This run uses the ASAP7 PDK with modified .lib files. The gates' delay, capacitance and power values were changed, so the results differ from those of the original ASAP7. The other PDK files (.lef, .gds, wire RC) are unchanged.

==> src/rtl/codec_responder.sv <==
// I2S slave codec: deserialises playback words, serialises record words; BCLK is sampled, never a clock.
// Playback word visible one CLK after its last bit's rise; no backpressure, record words are latched on word-select change.
module codec_responder #(
  parameter int WIDTH = 16
) (
  input  logic             CLK,
  input  logic             RESET,
  input  logic             BCLK,
  input  logic             PBLRC,
  input  logic             PBDAT,
  input  logic             RECLRC,
  output logic             RECDAT,
  output logic [WIDTH-1:0] PB_LEFT,
  output logic [WIDTH-1:0] PB_RIGHT,
  output logic             PB_VALID_LEFT,
  output logic             PB_VALID_RIGHT,
  input  logic [WIDTH-1:0] REC_LEFT,
  input  logic [WIDTH-1:0] REC_RIGHT,
  output logic             REC_TAKEN_LEFT,
  output logic             REC_TAKEN_RIGHT,
  output logic             FRAME_ERR
);

  localparam int CW = $clog2(WIDTH + 1);

  typedef enum logic [1:0] {RX_IDLE, RX_DELAY, RX_SHIFT, RX_DONE} rx_state_t;
  typedef enum logic [1:0] {TX_IDLE, TX_ARMED, TX_SHIFT, TX_DONE} tx_state_t;

  logic bclk_q, bclk_q2, pblrc_q, reclrc_q, pbdat_q;
  logic rise, fall;
  logic ref_vld, pb_ref, rec_ref;
  logic pb_change, rec_change;
  logic rx_err, tx_err;

  rx_state_t        rx_state;
  logic             rx_chan;
  logic [CW-1:0]    rx_cnt;
  logic [WIDTH-1:0] rx_shift;
  logic             rx_commit;

  tx_state_t        tx_state;
  logic [CW-1:0]    tx_cnt;
  logic [WIDTH-1:0] tx_shift;

  assign rise = bclk_q & ~bclk_q2;
  assign fall = ~bclk_q & bclk_q2;

  // The first rise after reset only establishes the word-select references.
  assign pb_change  = rise & ref_vld & (pblrc_q != pb_ref);
  assign rec_change = rise & ref_vld & (reclrc_q != rec_ref);

  assign rx_err = pb_change & ((rx_state == RX_DELAY) || (rx_state == RX_SHIFT));
  assign tx_err = rec_change & ((tx_state == TX_ARMED) ||
                                ((tx_state == TX_SHIFT) && (tx_cnt != CW'(WIDTH))));

  always_ff @(posedge CLK) begin
    if (RESET) begin
      bclk_q   <= 1'b0;
      bclk_q2  <= 1'b0;
      pblrc_q  <= 1'b0;
      reclrc_q <= 1'b0;
      pbdat_q  <= 1'b0;
      ref_vld  <= 1'b0;
      pb_ref   <= 1'b0;
      rec_ref  <= 1'b0;
    end else begin
      bclk_q   <= BCLK;
      bclk_q2  <= bclk_q;
      pblrc_q  <= PBLRC;
      reclrc_q <= RECLRC;
      pbdat_q  <= PBDAT;
      if (rise) begin
        ref_vld <= 1'b1;
        pb_ref  <= pblrc_q;
        rec_ref <= reclrc_q;
      end
    end
  end

  // The rise that reveals a word-select change carries the previous word's LSB
  // (the I2S delay slot), so data is shifted from the rise after it onwards.
  always_ff @(posedge CLK) begin
    if (RESET) begin
      rx_state       <= RX_IDLE;
      rx_chan        <= 1'b0;
      rx_cnt         <= '0;
      rx_shift       <= '0;
      rx_commit      <= 1'b0;
      PB_LEFT        <= '0;
      PB_RIGHT       <= '0;
      PB_VALID_LEFT  <= 1'b0;
      PB_VALID_RIGHT <= 1'b0;
    end else begin
      PB_VALID_LEFT  <= 1'b0;
      PB_VALID_RIGHT <= 1'b0;
      rx_commit      <= 1'b0;
      if (rx_commit) begin
        if (rx_chan) begin
          PB_RIGHT       <= rx_shift;
          PB_VALID_RIGHT <= 1'b1;
        end else begin
          PB_LEFT        <= rx_shift;
          PB_VALID_LEFT  <= 1'b1;
        end
      end
      if (pb_change) begin
        rx_state <= RX_DELAY;
        rx_chan  <= pblrc_q;
        rx_cnt   <= '0;
      end else if (rise) begin
        case (rx_state)
          RX_DELAY, RX_SHIFT: begin
            rx_shift <= {rx_shift[WIDTH-2:0], pbdat_q};
            rx_cnt   <= rx_cnt + CW'(1);
            if (rx_cnt == CW'(WIDTH - 1)) begin
              rx_state  <= RX_DONE;
              rx_commit <= 1'b1;
            end else begin
              rx_state <= RX_SHIFT;
            end
          end
          default: ;
        endcase
      end
    end
  end

  // tx_cnt counts bits already driven; at WIDTH the LSB is on the wire.
  always_ff @(posedge CLK) begin
    if (RESET) begin
      tx_state        <= TX_IDLE;
      tx_cnt          <= '0;
      tx_shift        <= '0;
      RECDAT          <= 1'b0;
      REC_TAKEN_LEFT  <= 1'b0;
      REC_TAKEN_RIGHT <= 1'b0;
    end else begin
      REC_TAKEN_LEFT  <= 1'b0;
      REC_TAKEN_RIGHT <= 1'b0;
      if (rec_change) begin
        tx_shift        <= reclrc_q ? REC_RIGHT : REC_LEFT;
        REC_TAKEN_LEFT  <= ~reclrc_q;
        REC_TAKEN_RIGHT <= reclrc_q;
        tx_state        <= TX_ARMED;
        tx_cnt          <= '0;
      end else if (fall) begin
        case (tx_state)
          TX_ARMED, TX_SHIFT: begin
            if (tx_cnt == CW'(WIDTH)) begin
              RECDAT   <= 1'b0;
              tx_state <= TX_DONE;
            end else begin
              RECDAT   <= tx_shift[WIDTH-1];
              tx_shift <= {tx_shift[WIDTH-2:0], 1'b0};
              tx_cnt   <= tx_cnt + CW'(1);
              tx_state <= TX_SHIFT;
            end
          end
          default: ;
        endcase
      end
    end
  end

  always_ff @(posedge CLK) begin
    if (RESET) begin
      FRAME_ERR <= 1'b0;
    end else begin
      FRAME_ERR <= rx_err | tx_err;
    end
  end

endmodule

==> config.mk <==
export PLATFORM = asap7
export DESIGN_NAME = codec_responder
export DESIGN_NICKNAME = d
export VERILOG_FILES = /design/src/rtl/codec_responder.sv
export SDC_FILE = /design/constraint.sdc
export NUM_CORES = 1
export LEC_CHECK = 0
export BUFFER_PORTS_ARGS = -buffer_cell BUFx2_ASAP7_75t_R
export CORE_ASPECT_RATIO = 0.8
export CORE_MARGIN = 1
export CORE_UTILIZATION = 40
export CORNER = TC
export DETAILED_ROUTE_END_ITERATION = 16
export PLACE_DENSITY_LB_ADDON = 0.2
export SYNTH_ARGS = -nofsm -noshare
export SYNTH_HDL_FRONTEND = slang
export SYNTH_SLANG_ARGS = --single-unit
export TC_NLDM_LIB_FILES = /design/modified/asap7sc7p5t_AO_RVT_TT_nldm_211120.lib /design/modified/asap7sc7p5t_INVBUF_RVT_TT_nldm_220122.lib /design/modified/asap7sc7p5t_OA_RVT_TT_nldm_211120.lib /design/modified/asap7sc7p5t_SIMPLE_RVT_TT_nldm_211120.lib /design/modified/asap7sc7p5t_SEQ_RVT_TT_nldm_220123.lib
==> constraint.sdc <==
# times in ps, capacitances in fF
create_clock -name CLK -period 440 [get_ports CLK]
set_input_delay 0 -clock CLK [delete_from_list [all_inputs] [get_ports CLK]]
set_output_delay 0 -clock CLK [all_outputs]
set_load 1 [all_outputs]
==> asap7_excerpts/config.mk <==
# Excerpt of asap7/config.mk
# The design's config.mk overrides what is set with ?=.
export DONT_USE_CELLS          = *x1p*_ASAP7* *xp*_ASAP7*
export DONT_USE_CELLS          += SDF* ICG*
export PLACE_DENSITY ?= 0.60
export MIN_ROUTING_LAYER       ?= M2
export MIN_CLK_ROUTING_LAYER   ?= M4
export MAX_ROUTING_LAYER       ?= M7
==> asap7_excerpts/tech.lef <==
# Excerpt of asap7/lef/asap7_tech_1x_201209.lef
LAYER M2
  TYPE ROUTING ;
  DIRECTION HORIZONTAL ;
  WIDTH 0.018 ;
  PITCH 0.045 0.036 ;
END M2
LAYER M3
  TYPE ROUTING ;
  DIRECTION VERTICAL ;
  PITCH 0.036 ;
  WIDTH 0.018 ;
END M3
LAYER M4
  TYPE ROUTING ;
  DIRECTION HORIZONTAL ;
  PITCH 0.048 ;
  WIDTH 0.024 ;
END M4
LAYER M5
  TYPE ROUTING ;
  DIRECTION VERTICAL ;
  PITCH 0.048 ;
  WIDTH 0.024 ;
END M5
LAYER M6
  TYPE ROUTING ;
  DIRECTION HORIZONTAL ;
  PITCH 0.064 ;
  WIDTH 0.032 ;
END M6
LAYER M7
  TYPE ROUTING ;
  DIRECTION VERTICAL ;
  PITCH 0.064 ;
  WIDTH 0.032 ;
  TYPE ROUTING ;
  DIRECTION VERTICAL ;
END M7
# Excerpt of asap7/lef/asap7sc7p5t_28_R_1x_220121a.lef
SITE asap7sc7p5t
  CLASS CORE ;
  SIZE 0.054 BY 0.270 ;
END asap7sc7p5t
==> asap7_excerpts/setRC.tcl <==
# Excerpt of asap7/setRC.tcl
# kohm/um and fF/um, for estimates until the routed wires are extracted.
set_layer_rc -layer M2 -resistance 4.62311E-02 -capacitance 1.84542E-01
set_layer_rc -layer M3 -resistance 3.63251E-02 -capacitance 1.53955E-01
set_layer_rc -layer M4 -resistance 2.03083E-02 -capacitance 1.89434E-01
set_layer_rc -layer M5 -resistance 1.93005E-02 -capacitance 1.71593E-01
set_layer_rc -layer M6 -resistance 1.18619E-02 -capacitance 1.76146E-01
set_layer_rc -layer M7 -resistance 1.25311E-02 -capacitance 1.47030E-01
set_wire_rc -signal -resistance 3.23151E-02 -capacitance 1.73323E-01
set_wire_rc -clock -resistance 5.13971E-02 -capacitance 1.44549E-01
==> asap7_excerpts/modified/cells.lib <==
/* Modified .lib (not the original ASAP7 values) */
/* Excerpt of the modified library that the flow read. It holds, for a selection of cell families,
   the type with the most total area after synthesis of run 1. It also covers part of the worst
   setup path after layout of run 1. Delay tables are given for some arcs of that path, cut to the
   rows and columns near its slews and loads. Further tables are examples, with their first few
   index points only. All files have the units and conditions of the first. Everything else is left
   out. */
/* /design/modified/asap7sc7p5t_AO_RVT_TT_nldm_211120.lib (modified) */
library (asap7sc7p5t_AO_RVT_TT_nldm_211120) {
  delay_model : table_lookup;
  capacitive_load_unit (1,ff);
  leakage_power_unit : "1pW";
  time_unit : "1ps";
  voltage_unit : "1V";
  nom_voltage : 0.7;
  lu_table_template (delay_template_7x7_x1) {
    variable_1 : input_net_transition;
    variable_2 : total_output_net_capacitance;
  }
  power_lut_template (power_template_7x7_x1) {
    variable_1 : input_transition_time;
    variable_2 : total_output_net_capacitance;
  }
  cell (AO21x1_ASAP7_75t_R) {
    area : 0.08748;
    leakage_power () {
      value : 110.413;
    }
    pin (Y) {
      direction : output;
      function : "(A1 * A2) + (B)";
      max_capacitance : 46.08;
      internal_power () {
        related_pin : "B";
        when : "(!A1 * !A2)";
        rise_power (power_template_7x7_x1) {
          index_1 ("5, 10, 20");
          index_2 ("0.72, 1.44");
          values ( \
            "0.125329, 0.130356", \
            "0.120171, 0.124914", \
            "0.115117, 0.119114" \
          );
        }
      }
    }
    pin (A1) {
      direction : input;
      capacitance : 0.422579;
    }
    pin (A2) {
      direction : input;
      capacitance : 0.433215;
    }
    pin (B) {
      direction : input;
      capacitance : 0.43376;
    }
  }
  cell (AOI211x1_ASAP7_75t_R) {
    area : 0.17496;
    pin (Y) {
      direction : output;
      function : "(!A1 * !B * !C) + (!A2 * !B * !C)";
      max_capacitance : 46.08;
      timing () {
        related_pin : "A2";
        timing_sense : negative_unate;
        timing_type : combinational;
        cell_fall (delay_template_7x7_x1) {
          index_1 ("20, 40, 80");
          index_2 ("0.72, 1.44");
          values ( \
            "20.4575, 24.9214", \
            "26.4437, 31.8624", \
            "35.2, 42.0581" \
          );
        }
      }
    }
    pin (A1) {
      direction : input;
      capacitance : 0.624228;
    }
    pin (A2) {
      direction : input;
      capacitance : 0.687844;
    }
    pin (B) {
      direction : input;
      capacitance : 0.669311;
    }
    pin (C) {
      direction : input;
      capacitance : 0.732784;
    }
  }
}
/* /design/modified/asap7sc7p5t_INVBUF_RVT_TT_nldm_220122.lib (modified) */
library (asap7sc7p5t_INVBUF_RVT_TT_nldm_211120) {
  lu_table_template (delay_template_7x7_x1) {
    variable_1 : input_net_transition;
    variable_2 : total_output_net_capacitance;
  }
  power_lut_template (power_template_7x7_x1) {
    variable_1 : input_transition_time;
    variable_2 : total_output_net_capacitance;
  }
  cell (BUFx2_ASAP7_75t_R) {
    area : 0.0729;
    leakage_power () {
      value : 181.447;
    }
    pin (Y) {
      direction : output;
      function : "A";
      max_capacitance : 92.16;
      timing () {
        related_pin : "A";
        timing_sense : positive_unate;
        timing_type : combinational;
        cell_rise (delay_template_7x7_x1) {
          index_1 ("5, 10");
          index_2 ("1.44, 2.88");
          values ( \
            "15.9394, 19.0601", \
            "17.6125, 20.6677" \
          );
        }
      }
      internal_power () {
        related_pin : "A";
        rise_power (power_template_7x7_x1) {
          index_1 ("5, 10, 20");
          index_2 ("1.44, 2.88, 5.76");
          values ( \
            "0.139034, 0.145683, 0.151687", \
            "0.136118, 0.142215, 0.149014", \
            "0.130049, 0.133941, 0.138306" \
          );
        }
      }
    }
    pin (A) {
      direction : input;
      capacitance : 0.470166;
    }
  }
  cell (INVx1_ASAP7_75t_R) {
    area : 0.04374;
    leakage_power () {
      value : 51.6704;
    }
    pin (Y) {
      direction : output;
      function : "!A";
      max_capacitance : 46.08;
      timing () {
        related_pin : "A";
        timing_sense : negative_unate;
        timing_type : combinational;
        cell_fall (delay_template_7x7_x1) {
          index_1 ("40, 80");
          index_2 ("2.88, 5.76, 11.52");
          values ( \
            "19.1749, 27.3382, 41.8509", \
            "25.8933, 36.7711, 53.0682" \
          );
        }
      }
    }
    pin (A) {
      direction : input;
      capacitance : 0.489743;
    }
  }
}
/* /design/modified/asap7sc7p5t_OA_RVT_TT_nldm_211120.lib (modified) */
library (asap7sc7p5t_OA_RVT_TT_nldm_211120) {
  lu_table_template (delay_template_7x7_x1) {
    variable_1 : input_net_transition;
    variable_2 : total_output_net_capacitance;
  }
  cell (OA211x2_ASAP7_75t_R) {
    area : 0.11664;
    leakage_power () {
      value : 244.007;
    }
    pin (Y) {
      direction : output;
      function : "(A1 * B * C) + (A2 * B * C)";
      max_capacitance : 92.16;
      timing () {
        related_pin : "A1";
        timing_sense : positive_unate;
        timing_type : combinational;
        cell_rise (delay_template_7x7_x1) {
          index_1 ("5, 10");
          index_2 ("1.44, 2.88, 5.76");
          values ( \
            "15.89, 18.4188, 22.6409", \
            "16.7411, 19.2731, 23.4902" \
          );
        }
      }
    }
    pin (A1) {
      direction : input;
      capacitance : 0.366069;
    }
    pin (A2) {
      direction : input;
      capacitance : 0.387681;
    }
    pin (B) {
      direction : input;
      capacitance : 0.295359;
    }
    pin (C) {
      direction : input;
      capacitance : 0.303341;
    }
  }
}
/* /design/modified/asap7sc7p5t_SIMPLE_RVT_TT_nldm_211120.lib (modified) */
library (asap7sc7p5t_SIMPLE_RVT_TT_nldm_211120) {
  lu_table_template (delay_template_7x7_x1) {
    variable_1 : input_net_transition;
    variable_2 : total_output_net_capacitance;
  }
  cell (AND2x2_ASAP7_75t_R) {
    area : 0.08748;
    leakage_power () {
      value : 136.305;
    }
    pin (Y) {
      direction : output;
      function : "(A * B)";
      max_capacitance : 92.16;
      timing () {
        related_pin : "A";
        timing_sense : positive_unate;
        timing_type : combinational;
        cell_rise (delay_template_7x7_x1) {
          index_1 ("5, 10");
          index_2 ("1.44, 2.88, 5.76");
          values ( \
            "16.8746, 19.9862, 25.3924", \
            "17.9264, 21.0287, 26.4557" \
          );
        }
      }
    }
    pin (A) {
      direction : input;
      capacitance : 0.367328;
    }
    pin (B) {
      direction : input;
      capacitance : 0.400005;
    }
  }
  cell (NAND2x2_ASAP7_75t_R) {
    area : 0.1458;
    pin (Y) {
      direction : output;
      function : "(!A) + (!B)";
      max_capacitance : 92.16;
      timing () {
        related_pin : "A";
        timing_sense : negative_unate;
        timing_type : combinational;
        cell_rise (delay_template_7x7_x1) {
          index_1 ("80, 160");
          index_2 ("2.88, 5.76, 11.52, 23.04");
          values ( \
            "24.2769, 30.6924, 40.8221, 57.209", \
            "33.5505, 42.2759, 56.3711, 77.6265" \
          );
        }
      }
    }
    pin (A) {
      direction : input;
      capacitance : 1.53764;
    }
    pin (B) {
      direction : input;
      capacitance : 1.63162;
    }
  }
  cell (NAND3x1_ASAP7_75t_R) {
    area : 0.16038;
    leakage_power () {
      value : 195.367;
    }
    pin (Y) {
      direction : output;
      function : "(!A) + (!B) + (!C)";
      max_capacitance : 46.08;
    }
    pin (A) {
      direction : input;
      capacitance : 1.03486;
    }
    pin (B) {
      direction : input;
      capacitance : 1.00826;
    }
    pin (C) {
      direction : input;
      capacitance : 0.9664;
    }
  }
  cell (NOR3x1_ASAP7_75t_R) {
    area : 0.16038;
    leakage_power () {
      value : 165.824;
    }
    pin (Y) {
      direction : output;
      function : "(!A * !B * !C)";
      max_capacitance : 46.08;
      timing () {
        related_pin : "A";
        timing_sense : negative_unate;
        timing_type : combinational;
        cell_rise (delay_template_7x7_x1) {
          index_1 ("5, 10, 20");
          index_2 ("0.72, 1.44, 2.88");
          values ( \
            "5.68128, 7.53368, 11.1319", \
            "6.51626, 8.42003, 11.9915", \
            "8.00228, 10.1916, 13.7784" \
          );
        }
      }
    }
    pin (A) {
      direction : input;
      capacitance : 1.02636;
    }
    pin (B) {
      direction : input;
      capacitance : 0.997004;
    }
    pin (C) {
      direction : input;
      capacitance : 0.963456;
    }
  }
  cell (OR4x1_ASAP7_75t_R) {
    area : 0.10206;
    leakage_power () {
      value : 86.1621;
    }
    pin (Y) {
      direction : output;
      function : "(A) + (B) + (C) + (D)";
      max_capacitance : 46.08;
      timing () {
        related_pin : "B";
        timing_sense : positive_unate;
        timing_type : combinational;
        cell_fall (delay_template_7x7_x1) {
          index_1 ("20, 40");
          index_2 ("5.76, 11.52, 23.04");
          values ( \
            "63.391, 84.4787, 124.858", \
            "68.3719, 89.4125, 129.764" \
          );
        }
      }
    }
    pin (A) {
      direction : input;
      capacitance : 0.542519;
    }
    pin (B) {
      direction : input;
      capacitance : 0.502188;
    }
    pin (C) {
      direction : input;
      capacitance : 0.498477;
    }
    pin (D) {
      direction : input;
      capacitance : 0.516181;
    }
  }
  cell (XNOR2x2_ASAP7_75t_R) {
    area : 0.16038;
    leakage_power () {
      value : 395.017;
    }
    pin (Y) {
      direction : output;
      function : "(A * B) + (!A * !B)";
      max_capacitance : 92.16;
      timing () {
        related_pin : "A";
        timing_sense : positive_unate;
        timing_type : combinational;
        when : "B";
        cell_rise (delay_template_7x7_x1) {
          index_1 ("5, 10, 20");
          index_2 ("1.44, 2.88");
          values ( \
            "16.9815, 19.8474", \
            "17.8769, 20.7424", \
            "19.6202, 22.4762" \
          );
        }
      }
    }
    pin (A) {
      direction : input;
      capacitance : 0.914296;
    }
    pin (B) {
      direction : input;
      capacitance : 0.883927;
    }
  }
}
/* /design/modified/asap7sc7p5t_SEQ_RVT_TT_nldm_220123.lib (modified) */
library (asap7sc7p5t_SEQ_RVT_TT_nldm_220123) {
  lu_table_template (delay_template_7x7) {
    variable_1 : input_net_transition;
    variable_2 : total_output_net_capacitance;
  }
  power_lut_template (passive_power_template_7x1) {
    variable_1 : input_transition_time;
  }
  cell (DFFHQNx1_ASAP7_75t_R) {
    area : 0.2916;
    leakage_power () {
      value : 218.25;
    }
    pin (QN) {
      direction : output;
      function : "IQN";
      max_capacitance : 46.08;
      timing () {
        related_pin : "CLK";
        timing_sense : non_unate;
        timing_type : rising_edge;
        cell_rise (delay_template_7x7) {
          index_1 ("10, 20, 40");
          index_2 ("5.76, 11.52");
          values ( \
            "46.3348, 60.9884", \
            "48.356, 63.0094", \
            "51.7067, 66.3685" \
          );
        }
      }
    }
    pin (CLK) {
      direction : input;
      capacitance : 0.332315;
      internal_power () {
        when : "(!D * !QN)";
        fall_power (passive_power_template_7x1) {
          index_1 ("5, 10, 20");
          values ( \
            "0.522192, 0.519069, 0.5137" \
          );
        }
      }
    }
    pin (D) {
      direction : input;
      capacitance : 0.391175;
    }
    ff (IQN,IQNN) {
      clocked_on : "CLK";
      next_state : "!D";
    }
  }
}
# results with the modified .lib
### Yosys cells after proc, flatten, opt, wreduce, memory -nomap -nowiden

Cells that the tools add are included.

* multiplexer cells: 17
* equality and inequality tests: 10
* $add $sub $neg: 2
* bitwise gates (word level): 18
* reduce and logical (&&, ||, !) cells: 24

Operators by type and width (number)
* two-way mux 16 bit: 5
* two-way mux 1 bit: 12
* AND reduction 2 bit: 6
* AND reduction 3 bit: 4
* OR reduction 2 bit: 6
* adder 5 x 1 -> 5 bit, second input constant: 2
* NOT 1 bit: 10
* nonzero test 2 bit: 4
* AND 1 bit: 7
* == test 5 x 4 -> 1 bit, second input constant: 1
* == test 5 bit, second input constant: 1
* != test 5 bit, second input constant: 1
* == test 2 x 1 -> 1 bit, second input constant: 2
* == test 2 bit, second input constant: 2
* OR reduction 4 bit: 1
* logical OR 1 bit: 2
* != test 1 bit: 2
* != test 2 bit, second input constant: 1
* logical AND 1 bit: 1
* bitwise OR 1 bit: 1

* bits in registers: 94
* output and inout port bits: 38
* input port bits: 38
* logic and storage cells: 97

### Longest topological paths before layout

Gate-level depths: netlist of run 1.

* word-level depth: 6
* depth in mapped cells: 7
* mapped depth without buffers: 4

### Least setup slack after synthesis of run 1

OpenSTA, ideal clock, no wires.

* path type: reg2reg
* from: register rec_ref
* to: register tx_shift[12]
* path buffers: 2
* arrival: 186.8 ps
* stages on the path, launching flop included: 7
* setup time: 3.0 ps
* clock period less this slack: 189.8 ps
* required time: 437.0 ps
* setup slack: 250.2 ps
* cell sequence: DFFHQNx1 > XNOR2x1 > OR4x1 > AND2x4 > BUFx6f > AO32x1 > BUFx3

* longest elaborated chain between the ends: 4
* elaborated cells between the ends (all ways): 7
* classes of those cells: 2 x eq/ne; 1 x mux; 1 x bitwise; 3 x reduce/logical

RTL lines
* start, declared: line 31 `logic ref_vld, pb_ref, rec_ref;`
* start signal, assigned: line 75 `rec_ref <= reclrc_q;`
* != test 1 bit *: line 50 `assign rec_change = rise & ref_vld & (reclrc_q != rec_ref);`
* AND 1 bit *: line 50
* != test 2 bit (no source line) or nonzero test 2 bit (tied branches)
* AND reduction 3 bit (no source line)
* end signal, assigned: line 141 `tx_shift <= reclrc_q ? REC_RIGHT : REC_LEFT;`
* end signal, assigned: line 154 `tx_shift <= {tx_shift[WIDTH-2:0], 1'b0};`
* end, declared: line 43 `logic [WIDTH-1:0] tx_shift;`

Every way passes the cells marked *; elsewhere a longest branch is shown, timed or not.
A chain may end at the register's enable or synchronous reset.

### Final worst setup path of run 1

* from: register bclk_q2
* to: register rx_shift[3]

* longest elaborated chain between the ends: 6

RTL lines
* start, declared: line 29 `logic bclk_q, bclk_q2, pblrc_q, reclrc_q, pbdat_q;`
* start signal, assigned: line 68 `bclk_q2 <= bclk_q;`
* NOT 1 bit *: line 45 `assign rise = bclk_q & ~bclk_q2;`
* AND 1 bit *: line 45
* AND 1 bit (2 in a row): line 49 `assign pb_change = rise & ref_vld & (pblrc_q != pb_ref);`
* NOT 1 bit (no source line)
* AND reduction 3 bit (no source line) *
* end signal, assigned: line 113 `rx_shift <= {rx_shift[WIDTH-2:0], pbdat_q};`
* end, declared: line 38 `logic [WIDTH-1:0] rx_shift;`

Marked as above.

### Use of the excerpt's cells after synthesis of run 1

Cells by type
* DFFHQNx1: number 94, area 27.410 µm²
* BUFx2: number 82, area 5.978 µm²
* AO21x1: number 66, area 5.774 µm²
* OA211x2: number 48, area 5.599 µm²
* INVx1: number 85, area 3.718 µm²
* NAND3x1: number 15, area 2.406 µm²
* AND2x2: number 26, area 2.274 µm²
* AOI211x1: number 5, area 0.875 µm²
* NOR3x1: number 4, area 0.642 µm²
* XNOR2x2: number 4, area 0.642 µm²
* OR4x1: number 4, area 0.408 µm²
* NAND2x2: number 1, area 0.146 µm²
* other types (22): number 105, area 10.964 µm²
* total: number 539, area 66.835 µm²

### Slew, load and delay along the final worst setup path of run 1

Loads are pin plus wire capacitance. Wire resistance can move a delay away from a plain table lookup.

* path type: reg2reg
* clock arrival at the launching flip-flop: 57.4 ps

Arc by arc
* DFFHQNx1: timing arc CLK to QN, transitions rise to rise, input wire delay 0.0 ps, input transition 21.9 ps, output load 7.38 fF, arc delay 52.5 ps
* INVx1: timing arc A to Y, transitions rise to fall, input wire delay 0.3 ps, input transition 47.9 ps, output load 3.59 fF, arc delay 22.4 ps
* OR4x1: timing arc B to Y, transitions fall to fall, input wire delay 0.5 ps, input transition 27.7 ps, output load 13.01 fF, arc delay 90.3 ps
* NAND2x2: timing arc A to Y, transitions fall to rise, input wire delay 1.3 ps, input transition 107.9 ps, output load 9.43 fF, arc delay 41.4 ps
* AOI211x1: timing arc A2 to Y, transitions rise to fall, input wire delay 0.9 ps, input transition 50.7 ps, output load 0.48 fF, arc delay 26.8 ps

* arrival: 293.9 ps
* required time: 492.3 ps
* setup slack: 198.4 ps

# results with the modified .lib
==> flow_summary.yaml, run 1 <==
outcome:
  status: "complete, no violations"
final_layout:
  diodes: 0
  nets: 625
  final_common_cell: "BUFx2"
  layout-drive-gt1-share: 0.419
  fin_area_um2: 73.1
  area_growth_pct: 9.40
  mostFrequentLayoutCells: "BUFx2 (140), DFFHQNx1 (94), INVx1 (85), AO21x1 (66), OA211x2 (48)"
grt:
  grt_pass1_vias: 4245
  grtUsageTotal: 0.0671
  grt_pass1_wl_um: 1920
  grt_max_degree: 58
  grt_overflow: 0
power_and_ir_drop:
  irDropWorstVdd_mv: 2.16
  p_switching_w: 0.0000846
  p_int_w: 0.000297
  seqPwrFrac: 0.618
  p_sw_frac: 0.222
  power_leakage_nw: 83.1
  p_per_area_nw_per_um2: 5220
  power_frac_comb: 0.086
  power.share.clock: 0.296
drt:
  remaining_drc_errors: 0
  dr.pass1.iters: 4
  detail-route-antenna-nets: 0
  wl_per_cell_um: 1.74
  routed_wl_um: 1180
  vias: 4372
  initialDrtViolationCount: 104
  via_per_inst: 6.47
synth:
  mappedNetlistArea_um2: 66.8
  syn-mean-instance-area_um2: 0.124
  synthXorXnorAreaFrac: 0.0199
  yosys_warnings: 1
  synth_comb_area_leader: "compound AO/OA/AOI/OAI gates"
  ys_ff_latch: 94
  yosysSeqAreaShare: 0.410
  ys_types: 34
  synth_compound_area_frac: 0.235
  syn_inst: 539
  synth_fa_ha_area_frac: 0
  synth-simple-area-share: 0.160
  synth_nets: 577
sta:
  max_freq_mhz: 4140
  whs_ps: 6.01
  slew_violations: 0
  setup-tns-final_ps: 0
  min_period_over_period: 0.549
  min_period_ps: 242
  relSlewSlack: 0.400
  final.setup_skew_ps: 3.72
  setup_viol_count_final: 0
  finalHoldViolCount: 0
  worst_slew_pin_slew_ps: 192
  rsz0062_at_grt: "no"
floorplan:
  core_area_um2: 164
  ios: 76
  dieWidth_um: 16.5
  die_h_um: 13.6
  start_util: 0.409
  design.die.area_um2: 223
  num_rows: 42
critical_path:
  start_kind: "register"
  end_kind: "register"
  arrival_ps: 294
  critical_path_class: "reg -> reg"
  required_ps: 492
  cp_max_fo: 20
clock_tree:
  clk_latency_ps: 58
  h-tree-depth: 3
  clock_path_buffers: 2
  clk_pin_slew_ps: 22
  hold_buffers: 64
  postCtsResizedCells: 0
  cts_sinks: 94
  cts_buffers: 9
  cts_tree: "built"
  postCtsSetupBuffers: 0
  root_buffer: "BUFx4"
placement:
  io_buffer_count: 75
  postPlaceCellArea_um2: 66.9
  gp_congestion: 0.521
  dp.final_hpwl_um: 803
job:
  maxCapViolCount: 0
worst_hold_path:
  hold_path.class: "in -> reg"
## layout make-up
cell class / count / area (um^2)
clock buffers: 11 / 1.17
clock inverters: 5 / 0.408
fillers: 834 / 90.4
inverters: 86 / 3.78
multi-input cells: 256 / 27.7
flip-flops and latches: 94 / 27.4
well taps: 84 / 2.45
repair buffers: 140 / 10.2
## sequential cells by signal, summed over array words and instances, names as in the netlist, 2 cells and up
signal	flops
PB_LEFT	16
PB_RIGHT	16
rx_shift	16
tx_shift	16
rx_cnt	5
tx_cnt	5
rx_state	2
tx_state	2
## synth_stat cells
cell,instances,area [um^2]
AOI211x1,5,0.875
AO21x1,66,5.77
OAI21x1,3,0.350
AOI21x1,3,0.350
AND2x4,2,0.292
OA211x2,48,5.60
BUFx4f,1,0.117
OR2x2,1,0.0875
OR4x1,4,0.408
OA31x2,1,0.219
BUFx6f,2,0.292
AND2x2,26,2.27
AO32x1,15,1.75
OR5x1,3,0.350
NAND2x2,1,0.146
OR3x1,2,0.175
DFFHQNx1,94,27.4
AND5x2,1,0.292
OA21x2,6,0.612
XNOR2x1,2,0.350
NAND3x1,15,2.41
NOR3x1,4,0.642
AO221x1,1,0.146
BUFx3,18,1.57
NAND2x1,23,2.01
INVx1,85,3.72
XNOR2x2,4,0.642
XOR2x1,1,0.175
INVx2,1,0.0583
XOR2x2,1,0.160
NOR2x1,3,0.262
AND4x1,2,0.204
AND3x1,13,1.14
BUFx2,82,5.98
## per-layer routing
layer / vias to the layer above / share of wire / GRT usage / wire (um)
M7: - / 0 / 0 / 0
M6: 0 / 0 / 0 / 0
M5: 0 / 0.052 / 0.0268 / 61
M4: 69 / 0.074 / 0.0221 / 87
M3: 223 / 0.43 / 0.119 / 503
M2: 2265 / 0.44 / 0.163 / 522
M1: 1815 / - / - / -
## worst paths after layout
path,from,to,slack (ps),cells past startpoint
worst max register to register,bclk_q2,rx_shift[3],198,4
worst min register to register,ref_vld,ref_vld,42,1
worst max-delay path,bclk_q2,rx_shift[3],198,4
worst min-delay path,RESET,FRAME_ERR,6,5
## kinds of logic after synthesis
family | after synthesis
AO/OA/AOI/OAI | 148
XOR/XNOR | 8
buffers and inverters | 189
flip-flops | 94
AND/OR/NAND/NOR | 100
## stage by stage
stage	power (W)	setup WS, ps	cells	util
after detailed placement	0.000270	203	596	0.409
after global placement	0.000269	207	596	0.409
after floorplan	0.000266	250	539	-
after global routing	0.000395	187	676	0.447
final	0.000382	198	676	0.447
after CTS	0.000385	198	676	0.447
## power groups by stage
stage	Combinational, W	Sequential, W	Clock [W]
finish	0.0000327	0.000236	0.000113
global placement	0.0000238	0.000246	0
floorplan	0.0000226	0.000243	0
CTS	0.0000327	0.000236	0.000117
detailed placement	0.0000241	0.000246	0
global route	0.0000344	0.000236	0.000124
## worst max-delay path, stage by stage, from the launching register on
cell      delay, ps
DFFHQNx1         52
INVx1            22
OR4x1            90
NAND2x2          41
AOI211x1         27
(Power assumes the default switching activity.)
==> run 2: changes to the inputs <==
- ABC_AREA: default -> 1
- clock period: 440 -> 250 ps (I/O delays scaled with it)
# results with the modified .lib
==> run 2 against run 1 <==
  * Total power increased by 86%
  * Clock-buffer cell count up 2
  * Sequential cell count unchanged
  * Sequential share of layout area fell by 4.6 points
  * Maximum frequency up 19%
  * Wire length up 0.34%
  * Worst setup slack got worse by 150 ps
==> flow_summary.yaml, run 2 <==
synth:
  yosysTopAreaCell: "DFFHQNx1"
  synthArstFlopShare: 0
  syn_inst: 605
  syn-mean-instance-area_um2: 0.119
  synth_nets: 643
  synth-simple-area-share: 0.230
  mappedNetlistArea_um2: 71.9
  synthMostInstantiatedCell: "INVx1"
  synth_comb_area_leader: "compound AO/OA/AOI/OAI gates"
  yosys_warnings: 1
  ys_ff_latch: 94
  synthXorXnorAreaFrac: 0.00446
  synth_compound_area_frac: 0.239
  yosys-top-cells-count: "INVx1 (121), DFFHQNx1 (94), NOR2x1 (86)"
  yosysSeqAreaShare: 0.381
  yosys-top-cells-area: "DFFHQNx1 (38%), OAI21x1 (13%), NOR2x1 (10%)"
  yosysTopAreaCellShare: 0.381
  ys.flop_type: "DFFHQNx1"
  ys_types: 22
  synth_fa_ha_area_frac: 0
critical_path:
  start_kind: "register"
  slowest_stage: "OAI21x1"
  slowest_delay_ps: 41
  cp_max_fo: 19
  critical_path_class: "reg -> reg"
  path_buf_inv: 2
  critPathTopFamily: "simple AND/OR/NAND/NOR gates"
  arrival_ps: 253
  required_ps: 300
  crit_chain: "INVx2, NAND2x2, NOR2x2, NAND2x2, OAI21x1, INVx4, NOR2x1, NOR2x2"
  end_kind: "register"
final_layout:
  fin_cells: 807
  fin_area_um2: 83.3
  area_growth_pct: 15.8
  final_common_cell: "BUFx2"
  fin_util: 0.469
  diodes: 0
  mostFrequentLayoutCells: "BUFx2 (156), INVx1 (120), DFFHQNx1 (94), NOR2x1 (86), OAI21x1 (78)"
  nets: 752
  layout-drive-gt1-share: 0.380
floorplan:
  num_rows: 44
  dieWidth_um: 17.0
  design.die.area_um2: 238
  core_area_um2: 178
  ios: 76
  start_util: 0.405
  die_h_um: 14.0
placement:
  io_buffer_count: 75
  dpl.cell_count: 711
  postPlaceCellArea_um2: 75.5
  gp_congestion: 0.543
  dp.final_hpwl_um: 825
clock_tree:
  postCtsSetupBuffers: 0
  clock_path_buffers: 2
  root_buffer: "BUFx4"
  cts_sinks: 94
  cts_tree: "built"
  cts_buffers: 9
  h-tree-depth: 3
  clk_pin_slew_ps: 22
  clk_latency_ps: 58
sta:
  rsz0062_at_grt: "no"
  min_period_over_period: 0.814
  max_freq_mhz: 4920
  final.setup_skew_ps: 3.20
  finalHoldViolCount: 0
  slew_violations: 0
  worst_slew_pin_slew_ps: 101
  setup_viol_count_final: 0
  relSlewSlack: 0.684
  min_period_ps: 203
  setup-tns-final_ps: 0
drt:
  via_per_inst: 5.78
  vias: 4668
  wl_per_cell_um: 1.46
  dr.pass1.iters: 4
  remaining_drc_errors: 0
  initialDrtViolationCount: 65
  routed_wl_um: 1180
  detail-route-antenna-nets: 0
worst_hold_path:
  hold_path.class: "in -> reg"
grt:
  grtUsageTotal: 0.0650
  grt_pass1_wl_um: 2030
  grt_max_degree: 34
  grt_pass1_vias: 4750
  grt_overflow: 0
power_and_ir_drop:
  p_per_area_nw_per_um2: 8530
  power_leakage_nw: 106
  irDropWorstVdd_mv: 3.00
job:
  maxCapViolCount: 0
outcome:
  status: "complete, no violations"
run 2: cell types whose count changed after synthesis, moves of 13 or more:
cell / previous run / this run
NAND2x1: 23 / 52
NAND3x1: 15 / 2
AND2x2: 26 / 6
AND3x1: 13 / 0
BUFx2: 82 / 53
NOR2x1: 3 / 86
AO21x1: 66 / 0
AO32x1: 15 / 0
INVx1: 85 / 121
NOR2x2: 0 / 13
BUFx3: 18 / 3
OAI21x1: 3 / 78
OA211x2: 48 / 17
OA21x2: 6 / 53
run 2: logic make-up after synthesis:
| group | Yosys count |
|---|---|
| and+or+nand+nor | 170 |
| AOI/OAI and AO/OA | 154 |
| xor gates and xnor gates | 2 |
| buffers and inverters | 185 |
| DFF | 94 |
run 2: layout make-up:
| type | instances | area, um^2 |
|---|---|---|
| Fill cell | 936 | 94.4 |
| Multi-Input combinational cell | 326 | 34.1 |
| Sequential cell | 94 | 27.4 |
| Timing Repair Buffer | 159 | 11.8 |
| Inverter | 124 | 5.54 |
| Tap cell | 88 | 2.57 |
| Clock buffer | 13 | 1.66 |
| Clock inverter | 3 | 0.248 |
run 2: timing repair:
| item | 4_1_cts | 5_1_grt |
|---|---|---|
| setup endpoints to repair | 0 | 0 |
| hold endpoints to repair | 27 | 0 |
| gates resized for setup | 0 | 0 |
| hold buffers | 80 | 0 |
run 2: worst reg2reg max path, stage by stage, from the launching register on:
cell	delay, ps
DFFHQNx1	39
INVx2	10
NAND2x2	11
NOR2x2	10
NAND2x2	32
OAI21x1	42
INVx4	30
NOR2x1	17
NOR2x2	6
run 2: worst paths after layout:
path / depth (start not counted) / slack (ps) / endpoint / from
worst min register to register: 2 / 34 / tx_cnt[4] / tx_cnt[4]
worst min-delay path: 6 / 4 / tx_shift[0] / REC_LEFT[0]
worst max-delay path: 8 / 47 / tx_shift[15] / bclk_q
worst max register to register: 8 / 47 / tx_shift[15] / bclk_q
run 2: metal layers:
| layer | wire (um) | global-route usage | vias to the layer above |
|---|---|---|---|
| M2 | 490 | 0.135 | 2426 |
| M3 | 561 | 0.131 | 165 |
| M1 | - | - | 2033 |
| M6 | 0 | 0 | 0 |
| M7 | 0 | 0 | - |
| M4 | 92 | 0.0326 | 44 |
| M5 | 37 | 0.0177 | 0 |
run 2: per-stage QoR:
step | setup slack, ps | hold slack (ps) | power, W
6_report | 46.5 | 3.88 | 0.000710
5_1_grt | 32.3 | 1.28 | 0.000732
4_1_cts | 45.8 | 0.171 | 0.000715
3_5_place_dp | 50.3 | 22.4 | 0.000483
3_3_place_gp | 53.5 | 21.7 | 0.000483
2_1_floorplan | 99.9 | -3.45 | 0.000472
run 2: where the power goes:
part	switching, W	internal (W)
combinational	0.0000357	0.0000384
clock	0.000121	0.000106
sequential	0.00000209	0.000407
==> run 3: changes to the inputs <==
- ABC_AREA: 1 -> 0
- clock period: 250 -> 180 ps (I/O delays scaled with it)
# results with the modified .lib
==> run 3 against run 2 <==
  * Worst setup slack lost 45 ps
  * First-iteration DRC count rose by 62%
  * Hold slack better by 0.89 ps
  * Combinational power increased by 24%
  * Global-route usage rose by 0.46 points
  * Cell count fell by 13%
  * Design area shrank 8.2%
  * Sequential cell count is the same
  * Clock skew is 0.28 ps lower
==> flow_summary.yaml, run 3 (synthesis gave the netlist of run 1 again) <==
outcome:
  status: "complete, no violations"
drt:
  routed-wl-m4_um: 93
  wirelength_m2_um: 567
  dr_wl_m3_um: 543
  initialDrtViolationCount: 105
  dr.pass1.iters: 4
  wl_per_cell_um: 1.80
  detail-route-antenna-nets: 0
  remaining_drc_errors: 0
  vias: 4579
  routed_wl_um: 1270
  via_per_inst: 6.51
critical_path:
  start_kind: "register"
  arrival_ps: 233
  required_ps: 235
  slowest_stage: "OR5x1"
  path_buf_inv: 1
  critPathTopFamily: "simple AND/OR/NAND/NOR gates"
  critical_path_class: "reg -> reg"
  end_kind: "register"
  cpMostUsedCell: "OA21x2"
  slowest_delay_ps: 57
  crit_chain: "XNOR2x2, OR5x1, BUFx3, OA21x2, OA21x2"
  cp_max_fo: 4
placement:
  gp_congestion: 0.534
  dp.final_hpwl_um: 850
  io_buffer_count: 75
  postPlaceCellArea_um2: 69.0
  dpl.cell_count: 615
final_layout:
  mostFrequentLayoutCells: "BUFx2 (139), DFFHQNx1 (93), INVx1 (83), AO21x1 (66), OA211x2 (48)"
  final_common_cell: "BUFx2"
  layout-drive-gt1-share: 0.449
  fin_util: 0.468
  diodes: 0
  nets: 652
  area_growth_pct: 14.4
  fin_cells: 703
  fin_area_um2: 76.5
sta:
  max_freq_mhz: 5610
  relSlewSlack: 0.732
  final.setup_skew_ps: 2.92
  min_period_ps: 178
  finalHoldViolCount: 0
  worst_slew_pin_slew_ps: 85.6
  rsz0062_at_grt: "yes"
  whs_ps: 4.77
  setup_viol_count_final: 0
  min_period_over_period: 0.990
  slew_violations: 0
clock_tree:
  h-tree-depth: 3
  root_buffer: "BUFx4"
  cts_buffers: 9
  cts_tree: "built"
  clk_pin_slew_ps: 21
  clock_path_buffers: 2
  cts_sinks: 94
  clk_latency_ps: 57
grt:
  grt_max_degree: 58
  grt_overflow: 0
  grt_pass1_vias: 4213
  grtUsageTotal: 0.0696
  grt_pass1_wl_um: 1990
power_and_ir_drop:
  p_per_area_nw_per_um2: 12600
  irDropWorstVdd_mv: 4.99
  power_leakage_nw: 92.9
job:
  maxCapViolCount: 0
worst_hold_path:
  hold_path.class: "in -> reg"
floorplan:
  die_h_um: 13.6
  ios: 76
  dieWidth_um: 16.5
  core_area_um2: 164
  start_util: 0.409
  num_rows: 42
  design.die.area_um2: 223
## run 3: cell types whose count changed in the layout (fill, tap and decap cells not counted), sizes merged, moves of 30 or more
cell   before  now
OA21       53    6
OAI21      78    3
INV       127   88
OA211      17   48
NAND2      55   25
AO21        0   66
NOR2       99    3
## run 3: metal layers
layer  vias to the layer above  GRT usage  part of all wire
M7                           -          0                 0
M6                           0          0                 0
M5                           0     0.0264             0.049
M4                          64     0.0218             0.073
M3                         236      0.122              0.43
M2                        2410      0.173              0.45
M1                        1869          -                 -
## run 3: final cells by class
type,count,area (um^2)
repair buffers,166,13.0
fillers,837,87.0
well taps,84,2.45
inverters,86,3.82
multi-input cells,257,27.9
clock inverters,2,0.160
flip-flops and latches,94,27.4
clock buffers,14,1.69
## run 3: worst reg2reg max path, stage delays in order (launching register included)
cell,delay (ps)
DFFHQNx1,36
XNOR2x2,28
OR5x1,57
BUFx3,28
OA21x2,14
OA21x2,13
## run 3: timing repair
item                                   CTS  global route
cloned                                   1             2
setup buffers                            0             6
setup endpoints to repair                9            33
gates resized for setup                  1            10
hold buffers                            63             0
pin swaps                                2             4
endpoints found under the hold margin   33             0
## run 3: worst paths after layout
path	startpoint	endpoint	slack, ps	depth (start not counted)
setup reg to reg	rx_state[0]	rx_cnt[4]	2	5
hold reg to reg	ref_vld	ref_vld	41	1
hold / removal	REC_RIGHT[0]	tx_shift[0]	5	4
setup / recovery	rx_state[0]	rx_cnt[4]	2	5
## run 3: stage by stage
stage	setup TNS, ps	power, W	setup WS (ps)
2_1_floorplan	-154	0.000650	-9.05
3_3_place_gp	0	0.000663	3.88
3_5_place_dp	0	0.000663	2.09
4_1_cts	0	0.000970	1.02
5_1_grt	-2.75	0.000994	-1.31
6_report	0	0.000966	1.84
## run 3: where the power goes
group,leakage (nW),switching [W],total (W),internal [W]
Sequential,19.6,0.00000506,0.000572,0.000567
Clock,2.97,0.000160,0.000302,0.000142
Combinational,70.3,0.0000360,0.0000922,0.0000562
